[config.mk]
export PLATFORM = ihp-sg13g2
export DESIGN_NAME = mul_add_uu
export DESIGN_NICKNAME = d
export VERILOG_FILES = /design/src/rtl/mul_add_uu.sv
export SDC_FILE = /design/constraint.sdc
export NUM_CORES = 1
export LEC_CHECK = 0
export BUFFER_PORTS_ARGS = -buffer_cell sg13g2_buf_2
export CORE_AREA = 35 35 201 163
export CTS_CLUSTER_SIZE = 8
export DETAILED_ROUTE_END_ITERATION = 10
export DIE_AREA = 0 0 236 198
export PLACE_DENSITY = 0.63
export SLEW_MARGIN = 20
export SYNTH_ARGS = -nofsm -noshare
export SYNTH_HDL_FRONTEND = slang
export SYNTH_SLANG_ARGS = --single-unit
[constraint.sdc]
create_clock -name i_clk -period 2.2 [get_ports i_clk]
set_input_delay 0.66 -clock i_clk [delete_from_list [all_inputs] [get_ports i_clk]]
set_output_delay 0.66 -clock i_clk [all_outputs]
set_load 0.02 [all_outputs]
[src/rtl/mul_add_uu.sv]
// mul_add_uu: sequential unsigned multiply-add, o_result = A*B + C.
// One multiplier bit per cycle, LSB first, fixed WIDTH-cycle latency.
module mul_add_uu #(
  parameter int WIDTH = 8
) (
  input  logic               i_clk,
  input  logic               reset,
  input  logic               i_enable,
  input  logic [WIDTH-1:0]   i_multiplicand,
  input  logic [WIDTH-1:0]   i_multiplier,
  input  logic [WIDTH-1:0]   i_addend,
  output logic [2*WIDTH-1:0] o_result,
  output logic               o_valid,
  output logic               o_busy
);

  localparam int RW = 2 * WIDTH;
  localparam int CW = $clog2(WIDTH + 1);
  localparam logic [CW-1:0] LAST = CW'(WIDTH - 1);
  localparam logic [CW-1:0] ONE  = CW'(1);

  typedef enum logic [1:0] {
    IDLE = 2'd0,
    RUN  = 2'd1,
    DONE = 2'd2
  } state_t;

  state_t state_q;
  state_t state_d;

  // a_q is A pre-shifted by the step count, so the
  // partial product for step n is simply a_q.
  logic [RW-1:0]    a_q;
  // b_q shifts right each step; bit 0 is the current bit.
  logic [WIDTH-1:0] b_q;
  logic [RW-1:0]    acc_q;
  logic [RW-1:0]    acc_sum;
  logic [RW-1:0]    result_q;
  logic [CW-1:0]    cnt_q;
  logic             valid_q;
  logic             start;
  logic             last_step;

  // Next-state decode and step strobes.
  always_comb begin
    state_d   = state_q;
    start     = 1'b0;
    last_step = 1'b0;
    unique case (state_q)
      IDLE: begin
        if (i_enable) begin
          start   = 1'b1;
          state_d = RUN;
        end
      end
      RUN: begin
        if (cnt_q == LAST) begin
          last_step = 1'b1;
          state_d   = DONE;
        end
      end
      DONE: begin
        state_d = IDLE;
      end
      default: begin
        state_d = IDLE;
      end
    endcase
  end

  // Accumulator plus this step's partial product.
  // The true sum never exceeds 2^(2W)-2^W, so RW bits
  // hold every intermediate value without wrap.
  always_comb begin
    acc_sum = acc_q;
    if (b_q[0]) begin
      acc_sum = acc_q + a_q;
    end
  end

  // State register.
  always_ff @(posedge i_clk) begin
    if (reset) begin
      state_q <= IDLE;
    end else begin
      state_q <= state_d;
    end
  end

  // Operand capture and shift-add datapath.
  always_ff @(posedge i_clk) begin
    if (reset) begin
      a_q   <= '0;
      b_q   <= '0;
      acc_q <= '0;
      cnt_q <= '0;
    end else if (start) begin
      a_q   <= {{WIDTH{1'b0}}, i_multiplicand};
      b_q   <= i_multiplier;
      acc_q <= {{WIDTH{1'b0}}, i_addend};
      cnt_q <= '0;
    end else if (state_q == RUN) begin
      a_q   <= a_q << 1;
      b_q   <= b_q >> 1;
      acc_q <= acc_sum;
      cnt_q <= cnt_q + ONE;
    end
  end

  // Publish the final sum once; hold it until the next.
  always_ff @(posedge i_clk) begin
    if (reset) begin
      result_q <= '0;
      valid_q  <= 1'b0;
    end else begin
      valid_q <= 1'b0;
      if (last_step) begin
        result_q <= acc_sum;
        valid_q  <= 1'b1;
      end
    end
  end

  assign o_result = result_q;
  assign o_valid  = valid_q;
  assign o_busy   = (state_q != IDLE);

endmodule

[ihp-sg13g2_excerpts/config.mk]
# Excerpt of ihp-sg13g2/config.mk
# The design's config.mk overrides what is set with ?=.
export DONT_USE_CELLS += \
sg13g2_lgcp_1 \
sg13g2_sighold \
sg13g2_slgcp_1 \
sg13g2_dfrbp_2
export MIN_ROUTING_LAYER    ?= Metal2
export MAX_ROUTING_LAYER    ?= Metal5
[ihp-sg13g2_excerpts/tech.lef]
# Excerpt of ihp-sg13g2/lef/sg13g2_tech.lef
LAYER Metal2
  TYPE ROUTING ;
  DIRECTION VERTICAL ;
  PITCH 0.48 ;
  WIDTH 0.20 ;
END Metal2
LAYER Metal3
  TYPE ROUTING ;
  DIRECTION HORIZONTAL ;
  PITCH 0.42 ;
  WIDTH 0.20 ;
END Metal3
LAYER Metal4
  TYPE ROUTING ;
  DIRECTION VERTICAL ;
  PITCH 0.48 ;
  WIDTH 0.20 ;
END Metal4
LAYER Metal5
  TYPE ROUTING ;
  DIRECTION HORIZONTAL ;
  PITCH 0.42 ;
  WIDTH 0.20 ;
END Metal5
# Excerpt of ihp-sg13g2/lef/sg13g2_stdcell.lef
SITE CoreSite
  CLASS CORE ;
  SIZE 0.48 BY 3.78 ;
END CoreSite
[ihp-sg13g2_excerpts/setRC.tcl]
# Excerpt of ihp-sg13g2/setRC.tcl
# kohm/um and pF/um, for estimates until the routed wires are extracted.
set_layer_rc -layer Metal2 -resistance 2.53519E-03 -capacitance 1.69121E-04
set_layer_rc -layer Metal3 -resistance 1.54329E-03 -capacitance 1.82832E-04
set_layer_rc -layer Metal4 -resistance 6.31424E-04 -capacitance 1.66454E-04
set_layer_rc -layer Metal5 -resistance 6.84051E-04 -capacitance 8.57431E-05
set_wire_rc -signal -resistance 2.07259E-03 -capacitance 1.73072E-04
set_wire_rc -clock -resistance 2.48603E-03 -capacitance 1.44812E-04
[ihp-sg13g2_excerpts/cells.lib]
/* Parts of the Liberty data used for synthesis and timing (excerpt, values as in the source).
   Cells: for some kinds of gate, the type with the most total area after synthesis of run 1. It
   also covers part of the worst setup path after layout of run 1. Delay tables are given for some
   arcs of that path. Of an arc's conditions, only those that set its delay on the path are kept.
   Other cells, attributes and tables are omitted. */
/* ihp-sg13g2/lib/sg13g2_stdcell_typ_1p20V_25C.lib */
library (sg13g2_stdcell_typ_1p20V_25C) {
  delay_model : table_lookup;
  capacitive_load_unit (1,pf);
  leakage_power_unit : "1pW";
  time_unit : "1ns";
  voltage_unit : "1V";
  nom_temperature : 25;
  nom_voltage : 1.2;
  operating_conditions (sg13g2_stdcell_typ_1p20V_25C) {
    process : 1;
    temperature : 25;
    voltage : 1.2;
  }
  lu_table_template (TIMING_DELAY_7x7ds1) {
    variable_1 : input_net_transition;
    variable_2 : total_output_net_capacitance;
  }
  cell (sg13g2_a21oi_1) {
    area : 9.072;
    cell_leakage_power : 114.477;
    pin (Y) {
      direction : "output";
      function : "!((A1*A2)+B1)";
    }
    pin (A1) {
      direction : "input";
      capacitance : 0.00301392;
    }
    pin (A2) {
      direction : "input";
      capacitance : 0.00304949;
    }
    pin (B1) {
      direction : "input";
      capacitance : 0.00287829;
    }
  }
  cell (sg13g2_a221oi_1) {
    area : 14.5152;
    pin (Y) {
      direction : "output";
      function : "!((A1*A2)+(B1*B2)+C1)";
      timing () {
        related_pin : "A1";
        timing_sense : negative_unate;
        timing_type : combinational;
        when : "(A2 * B1 * !B2 * !C1)";
        cell_rise (TIMING_DELAY_7x7ds1) {
          index_1 ("0.0186, 0.0966, 0.174, 0.3294, 0.6408, 1.263, 2.5074");
          index_2 ("0.001, 0.0234, 0.039, 0.0648, 0.108, 0.18, 0.3");
          values ( \
            "0.10679, 0.30735, 0.444921, 0.671691, 1.05128, 1.68375, 2.7378", \
            "0.135137, 0.3378, 0.475713, 0.703604, 1.08316, 1.71695, 2.77014", \
            "0.154811, 0.360753, 0.498959, 0.72667, 1.1073, 1.73988, 2.79421", \
            "0.183059, 0.401952, 0.541986, 0.770378, 1.15091, 1.784, 2.83895", \
            "0.219355, 0.471195, 0.61993, 0.854234, 1.2376, 1.87153, 2.92674", \
            "0.256057, 0.574737, 0.74316, 0.998888, 1.39894, 2.04265, 3.09675", \
            "0.29415, 0.717137, 0.92849, 1.22462, 1.67253, 2.3567, 3.43885" \
          );
        }
      }
    }
    pin (A1) {
      direction : "input";
      capacitance : 0.00296655;
    }
    pin (A2) {
      direction : "input";
      capacitance : 0.00300247;
    }
    pin (B1) {
      direction : "input";
      capacitance : 0.00292453;
    }
    pin (B2) {
      direction : "input";
      capacitance : 0.00302059;
    }
    pin (C1) {
      direction : "input";
      capacitance : 0.0028559;
    }
  }
  cell (sg13g2_buf_1) {
    area : 7.2576;
    pin (X) {
      direction : "output";
      function : "A";
      timing () {
        related_pin : "A";
        timing_sense : positive_unate;
        timing_type : combinational;
        cell_rise (TIMING_DELAY_7x7ds1) {
          index_1 ("0.0186, 0.0966, 0.174, 0.3294, 0.6408, 1.263, 2.5074");
          index_2 ("0.001, 0.0234, 0.039, 0.0648, 0.108, 0.18, 0.3");
          values ( \
            "0.0497009, 0.115315, 0.158891, 0.230819, 0.350969, 0.551218, 0.884669", \
            "0.0829743, 0.149228, 0.192875, 0.26469, 0.385024, 0.585176, 0.91895", \
            "0.103788, 0.170779, 0.214343, 0.286279, 0.406452, 0.606907, 0.940268", \
            "0.132908, 0.202704, 0.246186, 0.317797, 0.437829, 0.63809, 0.971759", \
            "0.172056, 0.249008, 0.292117, 0.363637, 0.483223, 0.683356, 1.01661", \
            "0.224761, 0.315172, 0.358203, 0.429152, 0.5489, 0.747993, 1.08054", \
            "0.295565, 0.406667, 0.45348, 0.525325, 0.64542, 0.845755, 1.1786" \
          );
        }
      }
    }
    pin (A) {
      direction : "input";
      capacitance : 0.00226339;
    }
  }
  cell (sg13g2_dfrbpq_1) {
    area : 48.9888;
    cell_leakage_power : 510.516;
    pin (Q) {
      direction : "output";
      function : "IQ";
    }
    pin (CLK) {
      direction : "input";
      capacitance : 0.00276968;
    }
    pin (D) {
      direction : "input";
      capacitance : 0.00141962;
    }
    pin (RESET_B) {
      direction : "input";
      capacitance : 0.00508666;
    }
    ff (IQ,IQN) {
      clear : "RESET_B'";
      clocked_on : "CLK";
      next_state : "D";
    }
  }
  cell (sg13g2_nand2_1) {
    area : 7.2576;
    cell_leakage_power : 81.2456;
    pin (Y) {
      direction : "output";
      function : "!(A*B)";
    }
    pin (A) {
      direction : "input";
      capacitance : 0.00288593;
    }
    pin (B) {
      direction : "input";
      capacitance : 0.00297812;
    }
  }
  cell (sg13g2_nor2_1) {
    area : 7.2576;
    cell_leakage_power : 82.9235;
    pin (Y) {
      direction : "output";
      function : "!(A+B)";
    }
    pin (A) {
      direction : "input";
      capacitance : 0.00304068;
    }
    pin (B) {
      direction : "input";
      capacitance : 0.00291906;
    }
  }
  cell (sg13g2_nor3_1) {
    area : 9.072;
    pin (Y) {
      direction : "output";
      function : "!(A+B+C)";
      timing () {
        related_pin : "C";
        timing_sense : negative_unate;
        timing_type : combinational;
        cell_fall (TIMING_DELAY_7x7ds1) {
          index_1 ("0.0186, 0.0966, 0.174, 0.3294, 0.6408, 1.263, 2.5074");
          index_2 ("0.001, 0.0234, 0.039, 0.0648, 0.108, 0.18, 0.3");
          values ( \
            "0.0238641, 0.073307, 0.106512, 0.161756, 0.253213, 0.406276, 0.661392", \
            "0.0474234, 0.119443, 0.155677, 0.211543, 0.303687, 0.456569, 0.71159", \
            "0.0598103, 0.153787, 0.196343, 0.257812, 0.352501, 0.50582, 0.760773", \
            "0.0751983, 0.2049, 0.259877, 0.334762, 0.441658, 0.601925, 0.857949", \
            "0.0941247, 0.279164, 0.354322, 0.453758, 0.587643, 0.774778, 1.05012", \
            "0.113784, 0.379457, 0.488376, 0.625412, 0.808695, 1.04882, 1.38001", \
            "0.127289, 0.50184, 0.662337, 0.86494, 1.12072, 1.45502, 1.88945" \
          );
        }
      }
    }
    pin (A) {
      direction : "input";
      capacitance : 0.00301098;
    }
    pin (B) {
      direction : "input";
      capacitance : 0.00302226;
    }
    pin (C) {
      direction : "input";
      capacitance : 0.00289876;
    }
  }
}
# [The excerpt's cells in the synthesized netlist of run 1]
[synth_cell_usage] cell_type="dfrbpq_1" count=63 total_area_um2=3086.3
[synth_cell_usage] cell_type="a21oi_1" count=53 total_area_um2=480.8
[synth_cell_usage] cell_type="nand2_1" count=62 total_area_um2=450.0
[synth_cell_usage] cell_type="nor2_1" count=47 total_area_um2=341.1
[synth_cell_usage] cell_type="buf_1" count=30 total_area_um2=217.7
[synth_cell_usage] cell_type="nor3_1" count=19 total_area_um2=172.4
[synth_cell_usage] cell_type="a221oi_1" count=3 total_area_um2=43.5
[synth_cell_usage] cell_type="types not in the excerpt (28)" count=211 total_area_um2=2325.0
[synth_cell_usage] cell_type="all cells" count=488 total_area_um2=7116.8

# [Slew, load and delay along the final worst setup path of run 1]
# With extracted wires. A load is pins plus wire; the timer also models wire resistance, so a delay can differ from the table's value at that load.
[layout_launch] path_type="register -> register" launch_clk_at_ns=0.2944
[layout_arcs] cell_type="dfrbpq_1" pins="CLK to Q" edge_in_out="rise to rise" input_wire_delay_ns=0.0000 input_slew_ns=0.0280 fanout=6 load_cap_pF=0.0246 cell_delay_ns=0.2292 t_out_ns=0.5236
[layout_arcs] cell_type="buf_1" pins="A to X" edge_in_out="rise to rise" input_wire_delay_ns=0.0005 input_slew_ns=0.1059 fanout=5 load_cap_pF=0.0258 cell_delay_ns=0.1584 t_out_ns=0.6826
[layout_arcs] cell_type="nand2_2" pins="B to Y" edge_in_out="rise to fall" input_wire_delay_ns=0.0001 input_slew_ns=0.1114 fanout=2 load_cap_pF=0.0079 cell_delay_ns=0.0774 t_out_ns=0.7601
[layout_arcs] cell_type="a221oi_1" pins="A1 to Y" edge_in_out="fall to rise" input_wire_delay_ns=0.0001 input_slew_ns=0.0548 fanout=3 load_cap_pF=0.0121 cell_delay_ns=0.2198 t_out_ns=0.9799
[layout_arcs] cell_type="nand3_1" pins="A to Y" edge_in_out="rise to fall" input_wire_delay_ns=0.0002 input_slew_ns=0.2116 fanout=1 load_cap_pF=0.0065 cell_delay_ns=0.1339 t_out_ns=1.1140
[layout_arcs] cell_type="a221oi_1" pins="C1 to Y" edge_in_out="fall to rise" input_wire_delay_ns=0.0001 input_slew_ns=0.1040 fanout=4 load_cap_pF=0.0241 cell_delay_ns=0.2684 t_out_ns=1.3824
[layout_arcs] cell_type="nor3_1" pins="C to Y" edge_in_out="rise to fall" input_wire_delay_ns=0.0004 input_slew_ns=0.3560 fanout=1 load_cap_pF=0.0041 cell_delay_ns=0.0953 t_out_ns=1.4781
[layout_arcs] cell_type="o21ai_1" pins="A2 to Y" edge_in_out="fall to rise" input_wire_delay_ns=0.0000 input_slew_ns=0.0754 fanout=1 load_cap_pF=0.0088 cell_delay_ns=0.1363 t_out_ns=1.6144
[layout_arcs] cell_type="xor2_1" pins="B to X" edge_in_out="rise to rise" input_wire_delay_ns=0.0001 input_slew_ns=0.1232 fanout=4 load_cap_pF=0.0168 cell_delay_ns=0.2059 t_out_ns=1.8204
[layout_arcs] cell_type="and4_1" pins="D to X" edge_in_out="rise to rise" input_wire_delay_ns=0.0002 input_slew_ns=0.1662 fanout=1 load_cap_pF=0.0044 cell_delay_ns=0.1989 t_out_ns=2.0195
[layout_arcs] cell_type="nor3_1" pins="B to Y" edge_in_out="rise to fall" input_wire_delay_ns=0.0000 input_slew_ns=0.0455 fanout=1 load_cap_pF=0.0026 cell_delay_ns=0.0412 t_out_ns=2.0607
[layout_path_end] arrival_time_ns=2.0607 required_time_ns=2.3756 setup_slack_ns=0.3149

==> results of run 1 <==
critical path, stage by stage (launching register included):
cell	delay [ns]
sg13g2_dfrbpq_1	0.23
sg13g2_buf_1	0.16
sg13g2_nand2_2	0.08
sg13g2_a221oi_1	0.22
sg13g2_nand3_1	0.13
sg13g2_a221oi_1	0.27
sg13g2_nor3_1	0.10
sg13g2_o21ai_1	0.14
sg13g2_xor2_1	0.21
sg13g2_and4_1	0.20
sg13g2_nor3_1	0.04
area by class of cell:
class / count / share of cell area [%]
multi-input combinational: 363 / 40.53
sequential: 63 / 36.05
clock buffer: 17 / 8.754
timing repair buffer: 84 / 8.181
tie: 63 / 5.341
inverter: 17 / 1.081
clock inverter: 1 / 0.06359
flip-flops by register name, indices dropped and copies added, names as in the netlist:
register  count
cnt_q         4
a_q          16
o_valid       1
state_q       2
acc_q        16
b_q           8
o_result     16
cell usage in the layout (no fill, tap or decap), drive strengths merged, types with 18 or more instances in the layout:
cell	Yosys	final
tiehi	1	63
nor2	48	48
inv	17	18
a21oi	54	54
buf	44	101
nand2	63	63
nor3	21	21
a22oi	29	29
dfrbpq	63	63
o21ai	33	33
final timing paths:
check	startpoint	end	slack (ns)	cells after the start
hold / removal	b_q[6]	b_q[6]	0.30	2
setup / recovery	a_q[11]	o_result[13]	0.31	10
setup reg to reg	a_q[11]	o_result[13]	0.31	10
hold reg to reg	b_q[6]	b_q[6]	0.30	2
per-stage QoR:
step	setup slack, ns	instances	power [W]	util [%]	hold slack (ns)
floorplan	0.6698	550	0.001755	-	0.2780
global placement	0.4133	590	0.001816	37.79	0.2873
detailed placement	0.3410	590	0.001821	37.79	0.2942
CTS	0.3200	608	0.003346	41.44	0.3019
global route	0.1141	608	0.003423	41.44	0.3170
finish	0.3149	608	0.003320	41.44	0.3004
synth_stat cells (4+ instances only):
library cell,count,area [sq um]
sg13g2_nand3_1,16,145.2
sg13g2_buf_2,7,63.50
sg13g2_nand4_1,6,65.32
sg13g2_a21oi_1,53,480.8
sg13g2_nand2_1,62,450.0
sg13g2_nor2_1,47,341.1
sg13g2_or2_1,6,54.43
sg13g2_nor4_1,7,76.20
sg13g2_o21ai_1,33,299.4
sg13g2_nor3_1,19,172.4
sg13g2_inv_1,17,92.53
sg13g2_xor2_1,9,130.6
sg13g2_a21o_1,7,88.91
sg13g2_and2_1,10,90.72
sg13g2_a22oi_1,29,314.6
sg13g2_xnor2_1,17,246.8
sg13g2_mux2_1,4,72.58
sg13g2_dfrbpq_1,63,3086
sg13g2_nand2b_1,14,127.0
sg13g2_buf_1,30,217.7
sg13g2_nand3b_1,5,63.50
kinds of logic after synthesis:
kind of cell | Yosys count | synth area share, %
flops | 63 | 43.37
simple gates | 207 | 24.96
other cells | 1 | 0.1020
xor+xnor | 26 | 5.303
mux | 4 | 1.020
compound gates | 126 | 17.45
buf+inv | 61 | 7.801
routing by layer:
| layer | GRT usage [%] | part of all wire [%] | up-vias | wire length, um |
|---|---|---|---|---|
| Metal5 | 0 | 0 | - | 0 |
| Metal4 | 0 | 3.0 | 0 | 462 |
| Metal1 | - | - | 1898 | - |
| Metal2 | 10.05 | 47 | 1662 | 7306 |
| Metal3 | 8.457 | 50 | 94 | 7761 |
where the power goes:
part           total, W  switching (W)  internal, W
Combinational  0.000191       0.000123    0.0000683
Sequential      0.00162      0.0000255      0.00159
Clock           0.00151       0.000422      0.00109
==> results list, run 1 <==
- Cells after synthesis: 488
- The die covers around 47000 sq um.
* Total of fill cells in the finished design: between 1000 and 1500
- After clock tree synthesis, the clock-pin slew on the worst setup and hold paths is 0.03 ns.
- Ratio of total power to cell area: 387.9 nW/um^2
* Average vias per placed instance: 6.010
- Fraction of the yosys area taken by sequential cells: 43.37%
- The count of endpoints failing hold in the final timing report came to 0.
* Maximum resistive drop on vdd: 22.63 mV
* Final RePlAce weighted congestion: 0.4882
- Netlist cell types: 35
* Share of layout cells above drive strength 1: a little under an eighth
* Number of max-fanout violations in the final report: 1
* Required time worst endpoint: 2.38 ns
* Total vias in the final route: 3654
- Summing all non-filler instances in the final layout gives an area of 8560 sq um.
- The area growth from synthesis to layout is 20.27%.
* Sum of routed wire length over all layers: roughly 16000 um
* IO Port Bufs: 44
* Warnings, synthesis: 1
- Clock latency on the worst-skew pair: roughly 0.3 ns
- Routed length per instance: 25.54 um
- The placed instances occupy a cell area of roughly 8000 sq um.
* Min-delay worst type: flop to flop
- CTS-repair resized insts: 0
* Cell at the root of the clock tree: sg13g2_buf_8
* CP Max Fanout: 6
- Footprint of the flip-flops and latches: 3086 sq um
* Leakage dissipation: between 700 and 800 nW
- Post-route DRC violation count: 0
- Pin count of the biggest net entering global routing: 17
- Number of buffers on the longest clock path: 2
* Wire length of the first global-routing pass: 24620 um
* Number of buffers inserted during clock tree synthesis: 17
- Number of slew-limit violations in the final report: 0
- The repair_antennas step left the layout with diodes totalling 0.
- At the pin with the least slew margin, the transition time is 0.3560 ns.
- Area of the multi-input gates: 3469 sq um
- Placement Rows: 33
* Min Tclk post-route: 1.885 ns
- The number of antenna violations at the first check in global routing is 0.
* Synth Area per Inst: about 15 sq um
* Most used flip-flop cell after synthesis: sg13g2_dfrbpq_1
* Clock tree from TritonCTS: built
- Highest clock rate: between 500 and 600 MHz
* RSZ-0062 raised after global routing: false
- The region available for standard cell placement spans 20660 sq um.
- Type of the worst setup path: flop to flop
- For this design, the CTS-stage hold fixing added 0 buffers.
* Gr usage total: 4.595%
- Number of buffers inserted to repair setup after CTS: 0
- Max-cap violations in this run came to 0.
- From bottom edge to top edge, the die measures 198 um.
* Placed wire-length estimate: between 10000 and 15000 um
- Final count of negative-setup-slack endpoints: 0
* Count of clock tree sinks: 63
- After global routing the overflow that remains totals 0.
- STA classifies the critical path startpoint as a flop.
- The initial utilization of the core area, before any placement, comes to between 30 and 40%.
- The flow ran to the end, but the final reports show violations.
* Data arrival time of the worst path: 2.06 ns
- For this run, the post-layout net count is roughly 640.
* Residual antenna-violating net count after detailed routing: 0
* Sort of element at the end of the critical path: flop
- Final cycle utilization of the critical path: between 80% and 90%
* Clock skew: 0.006425 ns
- Taps Inserted: 0
- Headroom to the max-slew limit came out at 85.80%.
- In this run, synthesis produced a sequential element count of 63.
* Starting DRT DRC Count: 177
- After routing, the total negative slack on setup checks comes to 0 ns.
* Synthesized area: 7118 sq um
- The number of global-route vias before repair came to roughly 3800.
- Number of levels in the clock H-tree: 4
- During I/O placement, the number of pins put on the boundary was between 40 and 50.
- The final reports fail on max-fanout violations.
* First-pass iteration count of the detailed router: 4
- The floorplan step set the die width to 236 um.
Note: power is estimated with default switching activity, not from simulation.
==> run 2: changes to the inputs <==
Settings changed: CORE_AREA 35 35 201 163 to 20 20 186 148, DIE_AREA 0 0 236 198 to 0 0 206 168, GPL_ROUTABILITY_DRIVEN set to 0.
==> run 2 against run 1 <==
Against the previous run:
- the run still ends with max-fanout violations unresolved
- flip-flop and latch count unchanged
- utilization is 0.088 points lower
- clock power is essentially flat
- sequential share of layout area is 0.077 points higher
- final cell count shrank 0.16%
- highest routed layer unchanged
==> results list, run 2 (synthesis gave the netlist of run 1 again) <==
- Post-CTS clock slew at the launch and capture registers of the worst setup and hold paths: 0.03 ns (about the same)
- Routed length per instance: 23.82 um (was 25.54 um)
* Max cap viols: 0 (unchanged)
- The startpoint type of the worst setup path is a flop (unchanged).
* RSZ-0062 raised after global routing: false (unchanged)
- Vias in the first global route: 3756 (was 3786)
- Total count of hold-check failures in the final report: 0 (unchanged)
* Setup Total Neg Slack: 0 ns (unchanged)
- The die height was 168 um (was 198 um).
* Area growth from synthesis to layout: 20.01% (was 20.27%)
* Sum of routed wire length over all layers: 14460 um (was 15530 um)
- Placement Rows: 33 (unchanged)
- Number of buffers inserted during clock tree synthesis: 17 (unchanged)
- The number of design rule violations left after detail routing came to 0 (unchanged).
- The fraction of layout instances using a drive strength above 1 was 10.87% (was 11.35%).
* Crit Reg-Reg Startpoint: acc_q[1] (was a_q[11])
- Clock latency on the worst-skew pair: 0.30 ns (about the same)
- Metal2 Track Usage GR: 12.80% (was 10.05%)
- Leakage dissipation: 797.5 nW (was 793.6 nW)
- Area of the multi-input gates: 3469 sq um (unchanged)
- The maximum clock rate is 531.2 MHz (was 530.5 MHz).
- The die extent in x was 206 um (was 236 um).
* CP Max Fanout: 6 (unchanged)
- Cell at the slowest stage of the critical path: sg13g2_a221oi_1 (unchanged)
- Setup slack on the worst flop-to-flop path: 0.32 ns (was 0.31 ns)
* Required time worst endpoint: 2.36 ns (was 2.38 ns)
* Data arrival time of the worst path: 2.05 ns (was 2.06 ns)
* Violated checks: max-fanout violations (unchanged)
- Status: finished, violations left (unchanged)
- Top-Level Pins: 45 (unchanged)
- The setup clock skew after layout is 0.01033 ns (was 0.006425 ns).
- Leftover overflow at the end of global routing: 0 (unchanged)
- The worst hold path class is flop to flop (unchanged).
- The worst setup path category was flop to flop (unchanged).
- The peak supply drop was 7.175 mV (was 22.63 mV).
- Cell at the root of the clock tree: sg13g2_buf_8 (unchanged)
- The overall fraction of global-route tracks in use was 5.844% (was 4.595%).
- Footprint of the flip-flops and latches: 3086 sq um (unchanged)
- The capturing element type of the critical path was a flop (unchanged).
- Final cycle utilization of the critical path: 85.57% (was 85.69%)
- The layout net count is 635 (was 636).
- The pin count of the biggest net entering global routing came to 17 (unchanged).
- Count of antenna diodes in the layout: 0 (unchanged)
- The shortest clock period the worst path allows after layout is 1.883 ns (was 1.885 ns).
- Number of slew-limit violations in the final report: 0 (unchanged)
* Count of clock tree sinks: 63 (unchanged)
- Ratio of total power to cell area: 388.4 nW/um^2 (was 387.9 nW/um^2)
* Launch point of the worst hold path: b_q[4] (was b_q[6])
- The worst path setup slack after routing was 0.3175 ns (was 0.3149 ns).
* Max transition margin: 84.43% (was 85.80%)
- Hold buffer count at CTS: 0 (unchanged)
- The end of the worst hold path is b_q[4] (was b_q[6]).
- Number of max-fanout violations in the final report: 1 (unchanged)
* First-pass iteration count of the detailed router: 4 (unchanged)
- Worst-margin pin slew: 0.3905 ns (was 0.3560 ns)
- Clock tree from TritonCTS: built (unchanged)
- The number of setup buffers added after CTS is 0 (unchanged).
* Worst slack, placed: 0.3346 ns (was 0.3410 ns)
* IO Port Bufs: 44 (unchanged)
- Total vias in the final route: 3539 (was 3654)
- The number of well-tap cells placed was 0 (unchanged).
* Top library cells by usage in the layout, fill and taps aside: sg13g2_dfrbpq_1 (63), sg13g2_tiehi (63), sg13g2_nand2_1 (62), sg13g2_a21oi_1 (53), sg13g2_nor2_1 (47) (unchanged)
- The number of setup violations in the final report was 0 (unchanged).
- CTS-repair resized insts: 0 (unchanged)
* Worst r2r path cells: 9 (was 10)
* Starting DRT DRC Count: 212 (was 177)
- The total core area was 20660 sq um (unchanged).
* Placed wire-length estimate: 11290 um (was 12130 um)
- The starting density of the core came to 34.46% (unchanged).
- The worst stage delay on the critical path is 0.34 ns (was 0.27 ns).
* Number of buffers on the longest clock path: 2 (unchanged)
* Residual antenna-violating net count after detailed routing: 0 (unchanged)
- Number of levels in the clock H-tree: 4 (unchanged)
- Total of fill cells in the finished design: 1291 (was 1309)
- Average vias per placed instance: 5.830 (was 6.010)
* Metal3 track utilization from global routing: 10.74% (was 8.457%)
- Wire length of the first global-routing pass: 23020 um (was 24620 um)
* Initial antenna violation count: 0 (unchanged)
* Most utilized layer in the global route result: Metal2 (unchanged)
- The die area came to 34610 sq um (was 46730 sq um).
* Metal4 Resource Use GR: 0% (unchanged)
* Cells along the critical path: a22oi_1 -> nor3_2 -> o21ai_1 -> a21oi_1 -> a221oi_1 -> nor4_1 -> nor4_1 -> xor2_1 -> a21oi_1 (was buf_1 -> nand2_2 -> a221oi_1 -> nand3_1 -> a221oi_1 -> nor3_1 -> o21ai_1 -> xor2_1 -> and4_1 -> nor3_1)
- The cell count of the worst hold path is 2 (unchanged).
- Reg-to-Reg End: o_result[11] (was o_result[13])
-- run 2: cell types whose count changed in the layout (fill, tap and decap cells not counted) --
cell and delta:
sg13g2_buf_1 +2, sg13g2_buf_2 -2, sg13g2_buf_4 -1
-- run 2: worst max-delay path by stage --
stage	cells past startpoint	slack (ns)	end	startpoint
final	9	0.32	o_result[11]	acc_q[1]
after global routing	9	0.08	o_result[11]	acc_q[1]
after global placement	9	0.38	o_result[11]	acc_q[0]
after floorplan	10	0.67	acc_q[15]	a_q[10]
after CTS	9	0.32	o_result[11]	acc_q[1]
after detailed placement	9	0.33	o_result[11]	acc_q[0]
-- run 2: area by class of cell --
class	count	area share, %
multi-input combinational	363	40.61
sequential	63	36.13
clock buffer	17	8.772
timing repair buffer	83	7.986
tie	63	5.353
inverter	17	1.083
clock inverter	1	0.06372
-- run 2: where the power goes --
part / switching (W) / total (W) / internal (W)
Sequential: 0.0000256 / 0.00162 / 0.00159
Combinational: 0.000120 / 0.000187 / 0.0000669
Clock: 0.000423 / 0.00151 / 0.00109
-- run 2: worst max-delay path: cells and delay by family, from the launching register on --
| family | cells | cell delay, ns |
|---|---|---|
| AOI/OAI and AO/OA | 5 | 1.00 |
| xor gates and xnor gates | 1 | 0.14 |
| DFF | 1 | 0.21 |
| and+or+nand+nor | 3 | 0.40 |
-- run 2: layer usage --
metal	routed length (um)	vias to the layer above
Metal2	7049	1577
Metal5	0	-
Metal4	318	0
Metal3	7094	68
Metal1	-	1894
-- run 2: metrics by stage --
stage / power (W) / cells / hold WS [ns] / area [sq um] / util (%)
after floorplan: 0.001755 / 550 / 0.2780 / 7568 / -
after global placement: 0.001813 / 589 / 0.2856 / 7787 / 37.70
after detailed placement: 0.001817 / 589 / 0.2933 / 7787 / 37.70
after CTS: 0.003341 / 607 / 0.3012 / 8542 / 41.35
after global routing: 0.003426 / 607 / 0.3189 / 8542 / 41.35
final: 0.003318 / 607 / 0.2987 / 8542 / 41.35
